This design was run with a modified .lib file in place of the original IHP SG13G2 PDK's. Gate delays, capacitances and power were changed (see the excerpt below), so these are not the results of the original IHP SG13G2. The PDK's .lef, .gds and wire RC files are unchanged.

==> src/rtl/pwm_pkg.sv <==
// Shared constants, FSM state type and duty-to-sample conversion for the PWM
// generator / demodulator pair.
package pwm_pkg;

  localparam int unsigned BIT_WIDTH_DEF = 8;
  localparam int unsigned PWM_FREQ_DEF  = 1000;
  localparam int unsigned SYS_FREQ_DEF  = 50_000_000;

  localparam int unsigned CLK_COUNTS_PWM_PERIOD = SYS_FREQ_DEF / PWM_FREQ_DEF;
  localparam int unsigned CLK_COUNTS_PWM_RES    = CLK_COUNTS_PWM_PERIOD / (1 << BIT_WIDTH_DEF);
  localparam int unsigned SAMPLE_WIDTH          = 24;

  typedef enum logic {
    IDLE    = 1'b0,
    MEASURE = 1'b1
  } demod_state_e;

  // Centre the duty word around zero and scale it to full sample width.
  // The difference is formed at 32 bits, so it is already sign-extended.
  function automatic logic signed [SAMPLE_WIDTH-1:0] duty_to_sample(
    input logic [15:0] duty,
    input int unsigned bit_width
  );
    logic signed [31:0] diff;
    logic signed [31:0] shifted;
    diff    = $signed({16'd0, duty}) - (32'sd1 <<< (bit_width - 1));
    shifted = diff <<< (SAMPLE_WIDTH - bit_width);
    return shifted[SAMPLE_WIDTH-1:0];
  endfunction

endpackage

==> src/rtl/pwm_duty_demodulator_if.sv <==
// Result bundle of the duty demodulator: one measured period per sample_valid pulse.
interface pwm_duty_demodulator_if
  import pwm_pkg::*;
#(
  parameter int BIT_WIDTH = 8
) ();

  // Handshake: sample_valid is a one-cycle pulse with no ready/backpressure;
  // duty, q_sample, period_err and stuck change only on that pulse and hold
  // their value in between, so the consumer must take every pulse it sees.
  logic [BIT_WIDTH-1:0]           duty;
  logic signed [SAMPLE_WIDTH-1:0] q_sample;
  logic                           sample_valid;
  logic                           period_err;
  logic                           stuck;
  demod_state_e                   dbg_state;

  modport master (
    output duty,
    output q_sample,
    output sample_valid,
    output period_err,
    output stuck,
    output dbg_state
  );

  modport slave (
    input duty,
    input q_sample,
    input sample_valid,
    input period_err,
    input stuck,
    input dbg_state
  );

endinterface

==> src/rtl/pwm_input_sync.sv <==
// Brings the asynchronous PWM pin into the clk domain and detects rising edges.
module pwm_input_sync (
  input  logic clk,
  input  logic reset_n,
  input  logic pwm_i,
  output logic level_o,
  output logic rise_o
);

  logic sync1_q;
  logic sync2_q;
  logic prev_q;
  logic rise_q;

  // rise is registered, and level is taken from the previous-level flop, so
  // both leave this block on the same cycle and stay aligned with each other.
  always_ff @(posedge clk or negedge reset_n) begin
    if (!reset_n) begin
      sync1_q <= 1'b0;
      sync2_q <= 1'b0;
      prev_q  <= 1'b0;
      rise_q  <= 1'b0;
    end else begin
      sync1_q <= pwm_i;
      sync2_q <= sync1_q;
      prev_q  <= sync2_q;
      rise_q  <= sync2_q & ~prev_q;
    end
  end

  assign level_o = prev_q;
  assign rise_o  = rise_q;

endmodule

==> src/rtl/pwm_duty_demodulator.sv <==
// Measures the duty cycle of an external PWM waveform in generator ticks and
// emits a duty word plus a centred signed sample once per period.
module pwm_duty_demodulator
  import pwm_pkg::*;
#(
  parameter int BIT_WIDTH = 8,
  parameter int PWM_FREQ  = 1000,
  parameter int SYS_FREQ  = 50_000_000
) (
  input  logic                    clk,
  input  logic                    reset_n,
  input  logic                    pwm_in,
  pwm_duty_demodulator_if.master  out_if
);

  localparam int RES  = SYS_FREQ / PWM_FREQ / (2 ** BIT_WIDTH);
  localparam int PS_W = (RES > 1) ? $clog2(RES) : 1;
  localparam int HT_W = BIT_WIDTH + 1;
  localparam int PT_W = BIT_WIDTH + 2;

  localparam logic [PS_W-1:0] PS_LAST = PS_W'(RES - 1);
  localparam logic [PT_W-1:0] TIMEOUT = PT_W'(2 ** (BIT_WIDTH + 1));
  localparam logic [PT_W-1:0] PER_MIN = PT_W'(2 ** BIT_WIDTH - 2);
  localparam logic [PT_W-1:0] PER_MAX = PT_W'(2 ** BIT_WIDTH + 1);

  logic level;
  logic rise;

  pwm_input_sync u_sync (
    .clk     (clk),
    .reset_n (reset_n),
    .pwm_i   (pwm_in),
    .level_o (level),
    .rise_o  (rise)
  );

  demod_state_e                   state_q, state_d;
  logic [PS_W-1:0]                prescaler_q, prescaler_d;
  logic [HT_W-1:0]                high_q, high_d;
  logic [PT_W-1:0]                period_q, period_d;
  logic [BIT_WIDTH-1:0]           duty_q, duty_d;
  logic signed [SAMPLE_WIDTH-1:0] sample_q, sample_d;
  logic                           valid_q, valid_d;
  logic                           err_q, err_d;
  logic                           stuck_q, stuck_d;

  logic                           tick;
  logic                           timeout;
  logic [HT_W-1:0]                high_cnt;
  logic [PT_W-1:0]                period_cnt;
  logic [BIT_WIDTH-1:0]           high_clamped;

  assign tick = (prescaler_q == PS_LAST);

  // Restarting the prescaler on each rise keeps tick boundaries phase-locked
  // to the incoming waveform rather than to an arbitrary free-running count.
  always_comb begin
    prescaler_d = prescaler_q + 1'b1;
    if (rise || tick) begin
      prescaler_d = '0;
    end
  end

  // Counts including this cycle's tick, so a tick coinciding with a rise is
  // credited to the measurement that the rise closes.
  always_comb begin
    high_cnt = high_q;
    if (tick && level && (high_q != '1)) begin
      high_cnt = high_q + 1'b1;
    end
    period_cnt = period_q;
    if (tick && (period_q != '1)) begin
      period_cnt = period_q + 1'b1;
    end
  end

  assign high_clamped = high_cnt[BIT_WIDTH] ? '1 : high_cnt[BIT_WIDTH-1:0];
  assign timeout      = (period_cnt == TIMEOUT) && !rise;

  always_comb begin
    state_d  = state_q;
    high_d   = high_cnt;
    period_d = period_cnt;
    duty_d   = duty_q;
    err_d    = err_q;
    stuck_d  = stuck_q;
    valid_d  = 1'b0;

    unique case (state_q)
      IDLE: begin
        // The period in progress when we leave IDLE is partial; discard it.
        if (rise) begin
          high_d   = '0;
          period_d = '0;
          state_d  = MEASURE;
        end
      end
      MEASURE: begin
        if (rise) begin
          duty_d   = high_clamped;
          err_d    = (period_cnt < PER_MIN) || (period_cnt > PER_MAX);
          stuck_d  = 1'b0;
          valid_d  = 1'b1;
          high_d   = '0;
          period_d = '0;
        end
      end
      default: begin
        state_d = IDLE;
      end
    endcase

    // No edge for two nominal periods: report the held level as 0 % or 100 %.
    if (timeout) begin
      duty_d   = level ? '1 : '0;
      stuck_d  = 1'b1;
      valid_d  = 1'b1;
      high_d   = '0;
      period_d = '0;
      state_d  = IDLE;
    end

    sample_d = duty_to_sample(16'(duty_d), BIT_WIDTH);
  end

  always_ff @(posedge clk or negedge reset_n) begin
    if (!reset_n) begin
      state_q     <= IDLE;
      prescaler_q <= '0;
      high_q      <= '0;
      period_q    <= '0;
      duty_q      <= '0;
      sample_q    <= '0;
      valid_q     <= 1'b0;
      err_q       <= 1'b0;
      stuck_q     <= 1'b0;
    end else begin
      state_q     <= state_d;
      prescaler_q <= prescaler_d;
      high_q      <= high_d;
      period_q    <= period_d;
      duty_q      <= duty_d;
      sample_q    <= sample_d;
      valid_q     <= valid_d;
      err_q       <= err_d;
      stuck_q     <= stuck_d;
    end
  end

  assign out_if.duty         = duty_q;
  assign out_if.q_sample     = sample_q;
  assign out_if.sample_valid = valid_q;
  assign out_if.period_err   = err_q;
  assign out_if.stuck        = stuck_q;
  assign out_if.dbg_state    = state_q;

endmodule

==> src/flat_wrapper.sv <==
// flat-port wrapper written by rule: the top's interface ports become plain ports
module pwm_duty_demodulator_flat import pwm_pkg::*;
#(
  parameter int BIT_WIDTH = 8,
  parameter int PWM_FREQ  = 1000,
  parameter int SYS_FREQ  = 50_000_000
)
  (clk, reset_n, pwm_in, out_if_duty, out_if_q_sample, out_if_sample_valid, out_if_period_err, out_if_stuck, out_if_dbg_state);
  pwm_duty_demodulator_if #(.BIT_WIDTH(BIT_WIDTH)) out_if_i ();
  input  logic clk;
  input  logic reset_n;
  input  logic pwm_in;
  output wire logic [$bits(out_if_i.duty)-1:0] out_if_duty;
  output wire logic [$bits(out_if_i.q_sample)-1:0] out_if_q_sample;
  output wire logic [$bits(out_if_i.sample_valid)-1:0] out_if_sample_valid;
  output wire logic [$bits(out_if_i.period_err)-1:0] out_if_period_err;
  output wire logic [$bits(out_if_i.stuck)-1:0] out_if_stuck;
  output wire logic [$bits(out_if_i.dbg_state)-1:0] out_if_dbg_state;
  assign out_if_duty = out_if_i.duty;
  assign out_if_q_sample = out_if_i.q_sample;
  assign out_if_sample_valid = out_if_i.sample_valid;
  assign out_if_period_err = out_if_i.period_err;
  assign out_if_stuck = out_if_i.stuck;
  assign out_if_dbg_state = out_if_i.dbg_state;
  pwm_duty_demodulator #(.BIT_WIDTH(BIT_WIDTH), .PWM_FREQ(PWM_FREQ), .SYS_FREQ(SYS_FREQ)) u_core (.clk(clk), .reset_n(reset_n), .pwm_in(pwm_in), .out_if(out_if_i));
endmodule
==> config.mk <==
export PLATFORM = ihp-sg13g2
export DESIGN_NAME = pwm_duty_demodulator_flat
export DESIGN_NICKNAME = d
export VERILOG_FILES = /design/src/rtl/pwm_pkg.sv /design/src/rtl/pwm_duty_demodulator_if.sv /design/src/rtl/pwm_input_sync.sv /design/src/rtl/pwm_duty_demodulator.sv /design/src/flat_wrapper.sv
export SDC_FILE = /design/constraint.sdc
export NUM_CORES = 1
export LEC_CHECK = 0
export ABC_AREA = 1
export BUFFER_PORTS_ARGS = -buffer_cell sg13g2_buf_2
export CORE_UTILIZATION = 25
export CTS_CLUSTER_SIZE = 8
export DETAILED_ROUTE_END_ITERATION = 8
export LIB_FILES = /design/modified/sg13g2_stdcell_typ_1p20V_25C.lib
export PLACE_DENSITY = 0.45
export SETUP_SLACK_MARGIN = 0.1
export SYNTH_ARGS = -nofsm -noshare
export SYNTH_HDL_FRONTEND = slang
export SYNTH_SLANG_ARGS = --single-unit
==> constraint.sdc <==
create_clock -name clk -period 1.3 [get_ports clk]
set_input_delay 0.26 -clock clk [delete_from_list [all_inputs] [get_ports clk]]
set_output_delay 0.26 -clock clk [all_outputs]
set_load 0.01 [all_outputs]
==> ihp-sg13g2_excerpts/config.mk <==
# From ihp-sg13g2/config.mk (excerpt)
# A value set with ?= is a default, which the design's own settings replace.
export DONT_USE_CELLS += \
sg13g2_lgcp_1 \
sg13g2_sighold \
sg13g2_slgcp_1 \
sg13g2_dfrbp_2
export CORE_MARGIN ?= 17.5
export PLACE_DENSITY ?= 0.65
export MIN_ROUTING_LAYER    ?= Metal2
export MAX_ROUTING_LAYER    ?= Metal5
==> ihp-sg13g2_excerpts/tech.lef <==
# From ihp-sg13g2/lef/sg13g2_tech.lef (excerpt)
LAYER Metal1
  TYPE ROUTING ;
  DIRECTION HORIZONTAL ;
  PITCH 0.42 ;
  WIDTH 0.16 ;
END Metal1
LAYER Metal2
  TYPE ROUTING ;
  DIRECTION VERTICAL ;
  PITCH 0.48 ;
  WIDTH 0.20 ;
END Metal2
LAYER Metal3
  TYPE ROUTING ;
  DIRECTION HORIZONTAL ;
  PITCH 0.42 ;
  WIDTH 0.20 ;
END Metal3
LAYER Metal4
  TYPE ROUTING ;
  DIRECTION VERTICAL ;
  PITCH 0.48 ;
  WIDTH 0.20 ;
END Metal4
LAYER Metal5
  TYPE ROUTING ;
  DIRECTION HORIZONTAL ;
  PITCH 0.42 ;
  WIDTH 0.20 ;
END Metal5
# From ihp-sg13g2/lef/sg13g2_stdcell.lef (excerpt)
SITE CoreSite
  CLASS CORE ;
  SIZE 0.48 BY 3.78 ;
END CoreSite
==> ihp-sg13g2_excerpts/setRC.tcl <==
# From ihp-sg13g2/setRC.tcl (excerpt)
# Resistance in kohm and capacitance in pF, per um of wire. Final timing uses extracted values instead.
set_layer_rc -layer Metal2 -resistance 2.53519E-03 -capacitance 1.69121E-04
set_layer_rc -layer Metal3 -resistance 1.54329E-03 -capacitance 1.82832E-04
set_layer_rc -layer Metal4 -resistance 6.31424E-04 -capacitance 1.66454E-04
set_layer_rc -layer Metal5 -resistance 6.84051E-04 -capacitance 8.57431E-05
set_wire_rc -signal -resistance 2.07259E-03 -capacitance 1.73072E-04
set_wire_rc -clock -resistance 2.48603E-03 -capacitance 1.44812E-04
==> ihp-sg13g2_excerpts/modified/cells.lib <==
/* modified .lib: these are not the original PDK's values */
/* Excerpt of the modified library that the flow read. Cells: for some kinds of gate, the type with
   the most instances after synthesis. Some cells of the worst setup path after layout are included.
   Delay tables are given for some arcs of that path, cut to the rows and columns near its slews and
   loads. Of an arc's conditions, only those that set its delay on the path are kept. Further tables
   are examples, with their first few index points only. Other cells, attributes and tables are
   omitted. */
/* /design/modified/sg13g2_stdcell_typ_1p20V_25C.lib (modified) */
library (sg13g2_stdcell_typ_1p20V_25C) {
  delay_model : table_lookup;
  capacitive_load_unit (1,pf);
  leakage_power_unit : "1pW";
  time_unit : "1ns";
  voltage_unit : "1V";
  input_threshold_pct_fall : 50;
  input_threshold_pct_rise : 50;
  nom_voltage : 1.2;
  output_threshold_pct_fall : 50;
  output_threshold_pct_rise : 50;
  slew_lower_threshold_pct_fall : 20;
  slew_lower_threshold_pct_rise : 20;
  slew_upper_threshold_pct_fall : 80;
  slew_upper_threshold_pct_rise : 80;
  power_lut_template (POWER_7x7ds1) {
    variable_1 : input_transition_time;
    variable_2 : total_output_net_capacitance;
  }
  lu_table_template (TIMING_DELAY_7x7ds1) {
    variable_1 : input_net_transition;
    variable_2 : total_output_net_capacitance;
  }
  power_lut_template (passive_POWER_7x1ds1) {
    variable_1 : input_transition_time;
  }
  cell (sg13g2_a21oi_1) {
    area : 9.072;
    cell_leakage_power : 165.992;
    pin (Y) {
      direction : "output";
      function : "!((A1*A2)+B1)";
      max_capacitance : 0.3;
      timing () {
        related_pin : "A2";
        timing_sense : negative_unate;
        timing_type : combinational;
        cell_rise (TIMING_DELAY_7x7ds1) {
          index_1 ("0.0186, 0.0966, 0.174");
          index_2 ("0.001, 0.0234");
          values ( \
            "0.0395608, 0.134245", \
            "0.0598496, 0.158139", \
            "0.0720979, 0.178183" \
          );
        }
      }
      timing () {
        related_pin : "B1";
        timing_sense : negative_unate;
        timing_type : combinational;
        when : "(A1 * !A2)";
        cell_rise (TIMING_DELAY_7x7ds1) {
          index_1 ("0.0186, 0.0966, 0.174");
          index_2 ("0.001, 0.0234, 0.039");
          values ( \
            "0.0318613, 0.128075, 0.193291", \
            "0.0514614, 0.153446, 0.21884", \
            "0.0634052, 0.177641, 0.243717" \
          );
        }
      }
    }
    pin (A1) {
      direction : "input";
      capacitance : 0.00295364;
    }
    pin (A2) {
      direction : "input";
      capacitance : 0.0029885;
    }
    pin (B1) {
      direction : "input";
      capacitance : 0.00282072;
    }
  }
  cell (sg13g2_and3_1) {
    area : 12.7008;
    cell_leakage_power : 302.124;
    pin (X) {
      direction : "output";
      function : "(A*B*C)";
      max_capacitance : 0.3;
      timing () {
        related_pin : "A";
        timing_sense : positive_unate;
        timing_type : combinational;
        cell_rise (TIMING_DELAY_7x7ds1) {
          index_1 ("0.0186, 0.0966");
          index_2 ("0.001, 0.0234");
          values ( \
            "0.0557382, 0.102615", \
            "0.075454, 0.122647" \
          );
        }
      }
    }
    pin (A) {
      direction : "input";
      capacitance : 0.00215536;
    }
    pin (B) {
      direction : "input";
      capacitance : 0.00213725;
    }
    pin (C) {
      direction : "input";
      capacitance : 0.00214411;
    }
  }
  cell (sg13g2_buf_1) {
    area : 7.2576;
    cell_leakage_power : 211.809;
    pin (X) {
      direction : "output";
      function : "A";
      max_capacitance : 0.3;
    }
    pin (A) {
      direction : "input";
      capacitance : 0.00255763;
    }
  }
  cell (sg13g2_buf_2) {
    area : 9.072;
    pin (X) {
      direction : "output";
      function : "A";
      max_capacitance : 0.6;
      timing () {
        related_pin : "A";
        timing_sense : positive_unate;
        timing_type : combinational;
        cell_fall (TIMING_DELAY_7x7ds1) {
          index_1 ("0.0186, 0.0966, 0.174");
          index_2 ("0.001, 0.0468");
          values ( \
            "0.0488382, 0.0980544", \
            "0.077863, 0.128119", \
            "0.0969456, 0.148726" \
          );
        }
      }
    }
    pin (A) {
      direction : "input";
      capacitance : 0.00295976;
    }
  }
  cell (sg13g2_dfrbpq_1) {
    area : 48.9888;
    cell_leakage_power : 903.613;
    pin (Q) {
      direction : "output";
      function : "IQ";
      max_capacitance : 0.3;
    }
    pin (CLK) {
      direction : "input";
      capacitance : 0.00290816;
      internal_power () {
        rise_power (passive_POWER_7x1ds1) {
          index_1 ("0.0186, 0.0966, 0.174");
          values ( \
            "0.0122619, 0.0118332, 0.0118625" \
          );
        }
      }
    }
    pin (D) {
      direction : "input";
      capacitance : 0.0014906;
    }
    pin (RESET_B) {
      direction : "input";
      capacitance : 0.00534099;
    }
    ff (IQ,IQN) {
      clear : "RESET_B'";
      clocked_on : "CLK";
      next_state : "D";
    }
  }
  cell (sg13g2_dfrbpq_2) {
    area : 50.8032;
    pin (Q) {
      direction : "output";
      function : "IQ";
      max_capacitance : 0.6;
      timing () {
        related_pin : "CLK";
        timing_sense : non_unate;
        timing_type : rising_edge;
        cell_rise (TIMING_DELAY_7x7ds1) {
          index_1 ("0.0186, 0.0966, 0.174");
          index_2 ("0.001, 0.0468");
          values ( \
            "0.152406, 0.217713", \
            "0.186575, 0.251874", \
            "0.209951, 0.275235" \
          );
        }
      }
    }
    pin (CLK) {
      direction : "input";
      capacitance : 0.00291801;
    }
    pin (D) {
      direction : "input";
      capacitance : 0.00149444;
    }
    pin (RESET_B) {
      direction : "input";
      capacitance : 0.00538726;
    }
    ff (IQ,IQN) {
      clear : "RESET_B'";
      clocked_on : "CLK";
      next_state : "D";
    }
  }
  cell (sg13g2_inv_1) {
    area : 5.4432;
    cell_leakage_power : 85.6844;
    pin (Y) {
      direction : "output";
      function : "!(A)";
      max_capacitance : 0.3;
      internal_power () {
        related_pin : "A";
        rise_power (POWER_7x7ds1) {
          index_1 ("0.0186, 0.0966");
          index_2 ("0.001, 0.0234, 0.039");
          values ( \
            "0.0015791, 0.00203063, 0.00202442", \
            "0.00157864, 0.00177928, 0.00185901" \
          );
        }
      }
    }
    pin (A) {
      direction : "input";
      capacitance : 0.00309685;
    }
  }
  cell (sg13g2_inv_4) {
    area : 10.8864;
    pin (Y) {
      direction : "output";
      function : "!(A)";
      max_capacitance : 1.2;
      timing () {
        related_pin : "A";
        timing_sense : negative_unate;
        timing_type : combinational;
        cell_fall (TIMING_DELAY_7x7ds1) {
          index_1 ("0.0186, 0.0966, 0.174");
          index_2 ("0.001, 0.0936");
          values ( \
            "0.016102, 0.0713932", \
            "0.0316605, 0.1165", \
            "0.0395346, 0.150111" \
          );
        }
      }
    }
    pin (A) {
      direction : "input";
      capacitance : 0.0121188;
    }
  }
  cell (sg13g2_nand2_1) {
    area : 7.2576;
    cell_leakage_power : 127.556;
    pin (Y) {
      direction : "output";
      function : "!(A*B)";
      max_capacitance : 0.3;
      internal_power () {
        related_pin : "B";
        rise_power (POWER_7x7ds1) {
          index_1 ("0.0186, 0.0966");
          index_2 ("0.001, 0.0234");
          values ( \
            "0.00199488, 0.00214576", \
            "0.00183887, 0.00200654" \
          );
        }
      }
    }
    pin (A) {
      direction : "input";
      capacitance : 0.00242418;
    }
    pin (B) {
      direction : "input";
      capacitance : 0.00250162;
    }
  }
  cell (sg13g2_nand3_1) {
    area : 9.072;
    pin (Y) {
      direction : "output";
      function : "!(A*B*C)";
      max_capacitance : 0.3;
      timing () {
        related_pin : "A";
        timing_sense : negative_unate;
        timing_type : combinational;
        cell_rise (TIMING_DELAY_7x7ds1) {
          index_1 ("0.0186, 0.0966, 0.174");
          index_2 ("0.001, 0.0234, 0.039");
          values ( \
            "0.0156273, 0.0545262, 0.0809019", \
            "0.0300695, 0.0807445, 0.107968", \
            "0.0372359, 0.101579, 0.13194" \
          );
        }
      }
    }
    pin (A) {
      direction : "input";
      capacitance : 0.00241901;
    }
    pin (B) {
      direction : "input";
      capacitance : 0.00252797;
    }
    pin (C) {
      direction : "input";
      capacitance : 0.0025025;
    }
  }
  cell (sg13g2_nor2_1) {
    area : 7.2576;
    cell_leakage_power : 154.238;
    pin (Y) {
      direction : "output";
      function : "!(A+B)";
      max_capacitance : 0.3;
    }
    pin (A) {
      direction : "input";
      capacitance : 0.00328393;
    }
    pin (B) {
      direction : "input";
      capacitance : 0.00315258;
    }
  }
  cell (sg13g2_nor2_2) {
    area : 10.8864;
    pin (Y) {
      direction : "output";
      function : "!(A+B)";
      max_capacitance : 0.3;
      timing () {
        related_pin : "B";
        timing_sense : negative_unate;
        timing_type : combinational;
        cell_rise (TIMING_DELAY_7x7ds1) {
          index_1 ("0.0186, 0.0966");
          index_2 ("0.001, 0.0234");
          values ( \
            "0.0260912, 0.0834264", \
            "0.0433313, 0.111923" \
          );
        }
      }
    }
    pin (A) {
      direction : "input";
      capacitance : 0.00626759;
    }
    pin (B) {
      direction : "input";
      capacitance : 0.00605267;
    }
  }
  cell (sg13g2_o21ai_1) {
    area : 9.072;
    cell_leakage_power : 172.23;
    pin (Y) {
      direction : "output";
      function : "!((A1+A2)*B1)";
      max_capacitance : 0.3;
      timing () {
        related_pin : "A1";
        timing_sense : negative_unate;
        timing_type : combinational;
        cell_rise (TIMING_DELAY_7x7ds1) {
          index_1 ("0.0186, 0.0966, 0.174");
          index_2 ("0.001, 0.0234");
          values ( \
            "0.0507995, 0.169957", \
            "0.0724647, 0.194584", \
            "0.0865518, 0.215661" \
          );
        }
      }
    }
    pin (A1) {
      direction : "input";
      capacitance : 0.00293325;
    }
    pin (A2) {
      direction : "input";
      capacitance : 0.00290632;
    }
    pin (B1) {
      direction : "input";
      capacitance : 0.00279238;
    }
  }
  cell (sg13g2_tielo) {
    area : 7.2576;
    cell_leakage_power : 81.5657;
    pin (L_LO) {
      direction : "output";
      function : "0";
    }
  }
  cell (sg13g2_xnor2_1) {
    area : 14.5152;
    cell_leakage_power : 264.883;
    pin (Y) {
      direction : "output";
      function : "!(A^B)";
      max_capacitance : 0.3;
      timing () {
        related_pin : "A";
        timing_sense : non_unate;
        timing_type : combinational;
        cell_rise (TIMING_DELAY_7x7ds1) {
          index_1 ("0.0186, 0.0966");
          index_2 ("0.001, 0.0234");
          values ( \
            "0.0467806, 0.160317", \
            "0.0704665, 0.187981" \
          );
        }
      }
    }
    pin (A) {
      direction : "input";
      capacitance : 0.00455365;
    }
    pin (B) {
      direction : "input";
      capacitance : 0.00412153;
    }
  }
}
Results with the modified .lib:
; ---- Cells and area after synthesis, for the excerpt's cell types
[synth_cell_usage]
columns = lib_cell, count, total_area_um2
row1 = inv_1, 54, 293.9
row2 = dfrbpq_1, 44, 2155.5
row3 = nand2_1, 43, 312.1
row4 = nand3_1, 42, 381.0
row5 = buf_1, 25, 181.4
row6 = nor2_1, 14, 101.6
row7 = a21oi_1, 9, 81.6
row8 = nor2_2, 6, 65.3
row9 = o21ai_1, 5, 45.4
row10 = xnor2_1, 2, 29.0
row11 = and3_1, 2, 25.4
row12 = inv_4, 2, 21.8
row13 = buf_2, 1, 9.1
row14 = tielo, 1, 7.3
row15 = types not in the excerpt (10), 53, 531.6
row16 = total, 303, 4242.1

; ---- Cell delays on the worst setup path of the routed design
; With extracted wires. A load is pins plus wire; the timer also models wire resistance, so a delay can differ from the table's value at that load.
[layout_launch]
path_type = register -> register
launch_clk_at_ns = 0.1800
[layout_arcs]
columns = lib_cell, pins, edges, wire_delay_in_ns, in_slew_ns, fanout, load_pF, cell_delay_ns, out_arrival_ns
row1 = dfrbpq_2, CLK to Q, rise to rise, 0.0000, 0.0382, 2, 0.0181, 0.1853, 0.3653
row2 = inv_4, A to Y, rise to fall, 0.0001, 0.0448, 3, 0.0151, 0.0312, 0.3966
row3 = nor2_2, B to Y, fall to rise, 0.0001, 0.0212, 1, 0.0101, 0.0501, 0.4468
row4 = nand2_2, A to Y, rise to fall, 0.0002, 0.0501, 1, 0.0068, 0.0304, 0.4774
row5 = nor2_2, A to Y, fall to rise, 0.0000, 0.0227, 6, 0.0262, 0.0971, 0.5745
row6 = buf_1, A to X, rise to rise, 0.0006, 0.1027, 2, 0.0073, 0.0825, 0.6576
row7 = nand3_1, A to Y, rise to fall, 0.0001, 0.0327, 3, 0.0109, 0.0669, 0.7246
row8 = a21oi_1, A2 to Y, fall to rise, 0.0001, 0.0682, 1, 0.0123, 0.1012, 0.8259
row9 = nand2_1, B to Y, rise to fall, 0.0003, 0.0969, 1, 0.0039, 0.0447, 0.8709
row10 = a21oi_1, B1 to Y, fall to rise, 0.0000, 0.0254, 2, 0.0076, 0.0621, 0.9330
row11 = nand3_1, A to Y, rise to fall, 0.0001, 0.0627, 1, 0.0050, 0.0511, 0.9842
row12 = buf_4, A to X, fall to fall, 0.0000, 0.0428, 7, 0.0274, 0.0738, 1.0581
row13 = buf_2, A to X, fall to fall, 0.0002, 0.0280, 8, 0.0312, 0.0845, 1.1428
row14 = nand3_1, A to Y, fall to rise, 0.0006, 0.0478, 1, 0.0030, 0.0249, 1.1683
row15 = nand3_1, A to Y, rise to fall, 0.0000, 0.0267, 1, 0.0048, 0.0425, 1.2109
[layout_path_end]
arrival_ns = 1.2109
required_ns = 1.3764
slack_ns = 0.1655

Results with the modified .lib:
==> impl_metrics.tcl <==
set metrics [dict create \
    io_buffer_count 22 \
    peakVddDrop_mv 2.36 \
    setup_ws_ns 0.165 \
    fmax_ghz 0.881 \
    cts.sinks 44 \
    clock_path_buffers 2 \
    grtUsageTotal_pct 3.83 \
    power_density_nw_per_um2 586 \
    grt_pass1_wl_mm 11.7 \
    pwr-share-seq_pct 76.3 \
    cp-endpoint "u_core.out_if.duty[2]" \
    place_ws_ns 0.115 \
    period_needed_ns 1.13 \
    slew_headroom_pct 91.3 \
    postRouteAntennaNets 0 \
    grt-ovfl-total 0 \
    grt_pass1_vias 1994 \
    viasPerCell 5.57 \
    drv_fanout 0 \
    die_area_sq_um 27300 \
    die_y_microns 165 \
    place_area_sq_um 4440 \
    hold_buffers 0 \
    vias 1932 \
    ys_seq_area_share_pct 50.8 \
    core_area_sq_um 16700 \
    worstReg2RegEnd "u_core.out_if.duty[2]" \
    setup_tns_ns 0 \
    synth_top_area_share_pct 50.8 \
    syn-instance-count 303 \
    grt_max_degree 9 \
    hpwl_mm 5.51 \
    ys_warn_count 1 \
    rsz0062_at_grt "true" \
    power.total_mw 2.74 \
    root_buffer "buf_4" \
    wl_per_cell_microns 21.1 \
    r2r-start "u_core.prescaler_q[6]" \
    r2r_cells 14 \
    fin_crit_sh_pct 87.3 \
    num_antenna_cells 0 \
    crit_path_max_fanout 8 \
    cp_common_cell "nand3_1" \
    hold_viol_final 0 \
    avgSynthCellArea_sq_um 14.0 \
    cap_violations 0 \
    cpPeakStageDelay_ns 0.19 \
    cp_data_required_time_ns 1.38 \
    die_x_microns 165 \
    io_pins 39 \
    finalNetCount 348 \
    slew_viol_final 0 \
    start_kind "register" \
    numCtsBuffers 9 \
    pwr-share-clk_pct 19.5 \
    crit_type "register to register" \
    ys_types 24 \
    switching_power_mw 0.424 \
    status "finished, final reports clean" \
    stdcell_area_sq_um 4680 \
    crit_arrival_ns 1.21 \
    syn_to_final_growth_pct 10.4 \
    drt_iter0_markers 88 \
    ys_seq_elements 44 \
    cp-startpoint "u_core.prescaler_q[6]" \
    drive_above_1_share_pct 17.0 \
    start_util_pct 25.5 \
    num_rows 34 \
    reg2reg_setup_slack_ns 0.17 \
    cp_slowest_cell "dfrbpq_2" \
    tightest_slew_ns 0.219 \
    drt-total-wl_mm 7.31 \
    fin_util_pct 28.1 \
    antenna_found_initial 0 \
    p_int_mw 2.32 \
    synth_largest_area_cell "dfrbpq_1" \
    place_congestion 0.468 \
    clock-skew-final_ns 0.00421 \
    setup_violations 0 \
    taps 0 \
    yosys_most_used_dff "dfrbpq_1" \
    p_leak_nw 1080 \
    synthTopCellsByArea "dfrbpq_1 51%, nand3_1 9.0%, nand2_1 7.4%" \
    drc 0 \
    cts_tree "done" \
    synthesis.area_sq_um 4240 \
    first_pass_iters 4 \
    worst_setup_path_end_kind "register" \
    cts.clk_slew.worst_paths_ns 0.04 \
    hold_path_class "input pin to register" \
    clk_latency_ns 0.18 \
    n_fill_cell 1165 \
    crit_chain "inv_4 > nor2_2 > nand2_2 > nor2_2 > buf_1 > nand3_1 > a21oi_1 > nand2_1 > a21oi_1 > nand3_1 > buf_4 > buf_2 > nand3_1 > nand3_1" \
    power_frac_comb_pct 4.2 \
    htreeDepth 3 \
    switching_share_pct 15.5 \
]
[Yosys cell counts, types with 3 or more instances]
library cell,number
nor2b_1,3
inv_2,5
buf_1,25
nand3_1,42
dfrbpq_1,44
nand2_1,43
a21oi_1,9
nand4_1,16
nor2_2,6
inv_1,54
nor2_1,14
nand2_2,4
o21ai_1,5
nand2b_1,18
[critical path: cells and delay by family, from the launching register on]
family          cells  cell delay (ns)
buf+inv             4             0.26
compound gates      2             0.16
flops               1             0.19
simple gates        8             0.40
[worst min-delay path by stage]
| stage | start | endpoint | slack (ns) | cells after the start |
|---|---|---|---|---|
| global placement | u_core.u_sync.sync1_q | u_core.u_sync.sync2_q | 0.17 | 0 |
| floorplan | u_core.u_sync.sync1_q | u_core.u_sync.sync2_q | 0.17 | 0 |
| finish | pwm_in | u_core.u_sync.sync1_q | 0.15 | 1 |
| detailed placement | u_core.u_sync.sync1_q | u_core.u_sync.sync2_q | 0.17 | 0 |
| CTS | pwm_in | u_core.u_sync.sync1_q | 0.14 | 1 |
| global route | pwm_in | u_core.u_sync.sync1_q | 0.13 | 1 |
[metrics by stage]
stage / std cells / hold WS (ns)
finish: 347 / 0.153
global route: 347 / 0.127
CTS: 340 / 0.143
detailed placement: 327 / 0.171
global placement: 327 / 0.168
floorplan: 318 / 0.167
[cell families after synthesis]
family                    after synthesis  share of synthesized area (%)
xor gates and xnor gates                3                           1.03
and+or+nand+nor                       152                           31.5
other                                   1                          0.171
AOI/OAI and AO/OA                      14                           2.99
DFF                                    44                           50.8
buffers and inverters                  89                           13.5
[layout by cell type, fill, tap and decap left out]
cell / count
dfrbpq_2: 5
nand4_1: 16
dfrbpq_1: 39
o21ai_1: 5
nand3b_1: 2
inv_4: 2
and3_1: 2
nand2_2: 4
nand3_1: 42
inv_1: 58
inv_2: 5
xor2_1: 1
nand2b_1: 18
nor2_1: 13
xnor2_1: 2
nor3_1: 1
tielo: 16
a21oi_1: 8
buf_2: 23
nor2b_1: 3
a21oi_2: 1
and2_1: 1
nand2_1: 43
nor2_2: 7
buf_4: 12
buf_1: 18
[layout make-up]
type | instances | area (sq um) | area share [%]
Timing Repair Buffer | 44 | 383 | 8.17
Clock inverter | 4 | 21.8 | 0.465
Tie cell | 16 | 116 | 2.48
Sequential cell | 44 | 2160 | 46.2
Inverter | 61 | 352 | 7.51
Clock buffer | 9 | 131 | 2.79
Multi-Input combinational cell | 169 | 1520 | 32.4
[layer usage]
layer	vias up	wire length [microns]	GRT usage, %
Metal5	-	0	0
Metal4	0	149	0
Metal3	38	3520	6.51
Metal2	864	3640	9.07
Metal1	1030	-	-
[power by group through the flow]
stage	Clock [mW]	Combinational (mW)	Sequential, mW
after floorplan	0	0.0767	2.11
after CTS	0.562	0.116	2.09
after global placement	0	0.115	2.11
after global routing	0.619	0.134	2.09
after detailed placement	0	0.116	2.11
final	0.535	0.116	2.09
[sequential cells by signal, indices dropped and copies added (netlist names), 8 cells and up]
| signal | flops |
|---|---|
| u_core.out_if.duty | 8 |
| u_core.period_q | 10 |
| u_core.prescaler_q | 8 |
| u_core.high_q | 9 |
[what timing repair did]
item	in CTS	in global routing
resized for setup	0	10
setup endpoints to repair	0	20
setup buffers	0	7
Note: power is estimated with default switching activity, not from simulation.
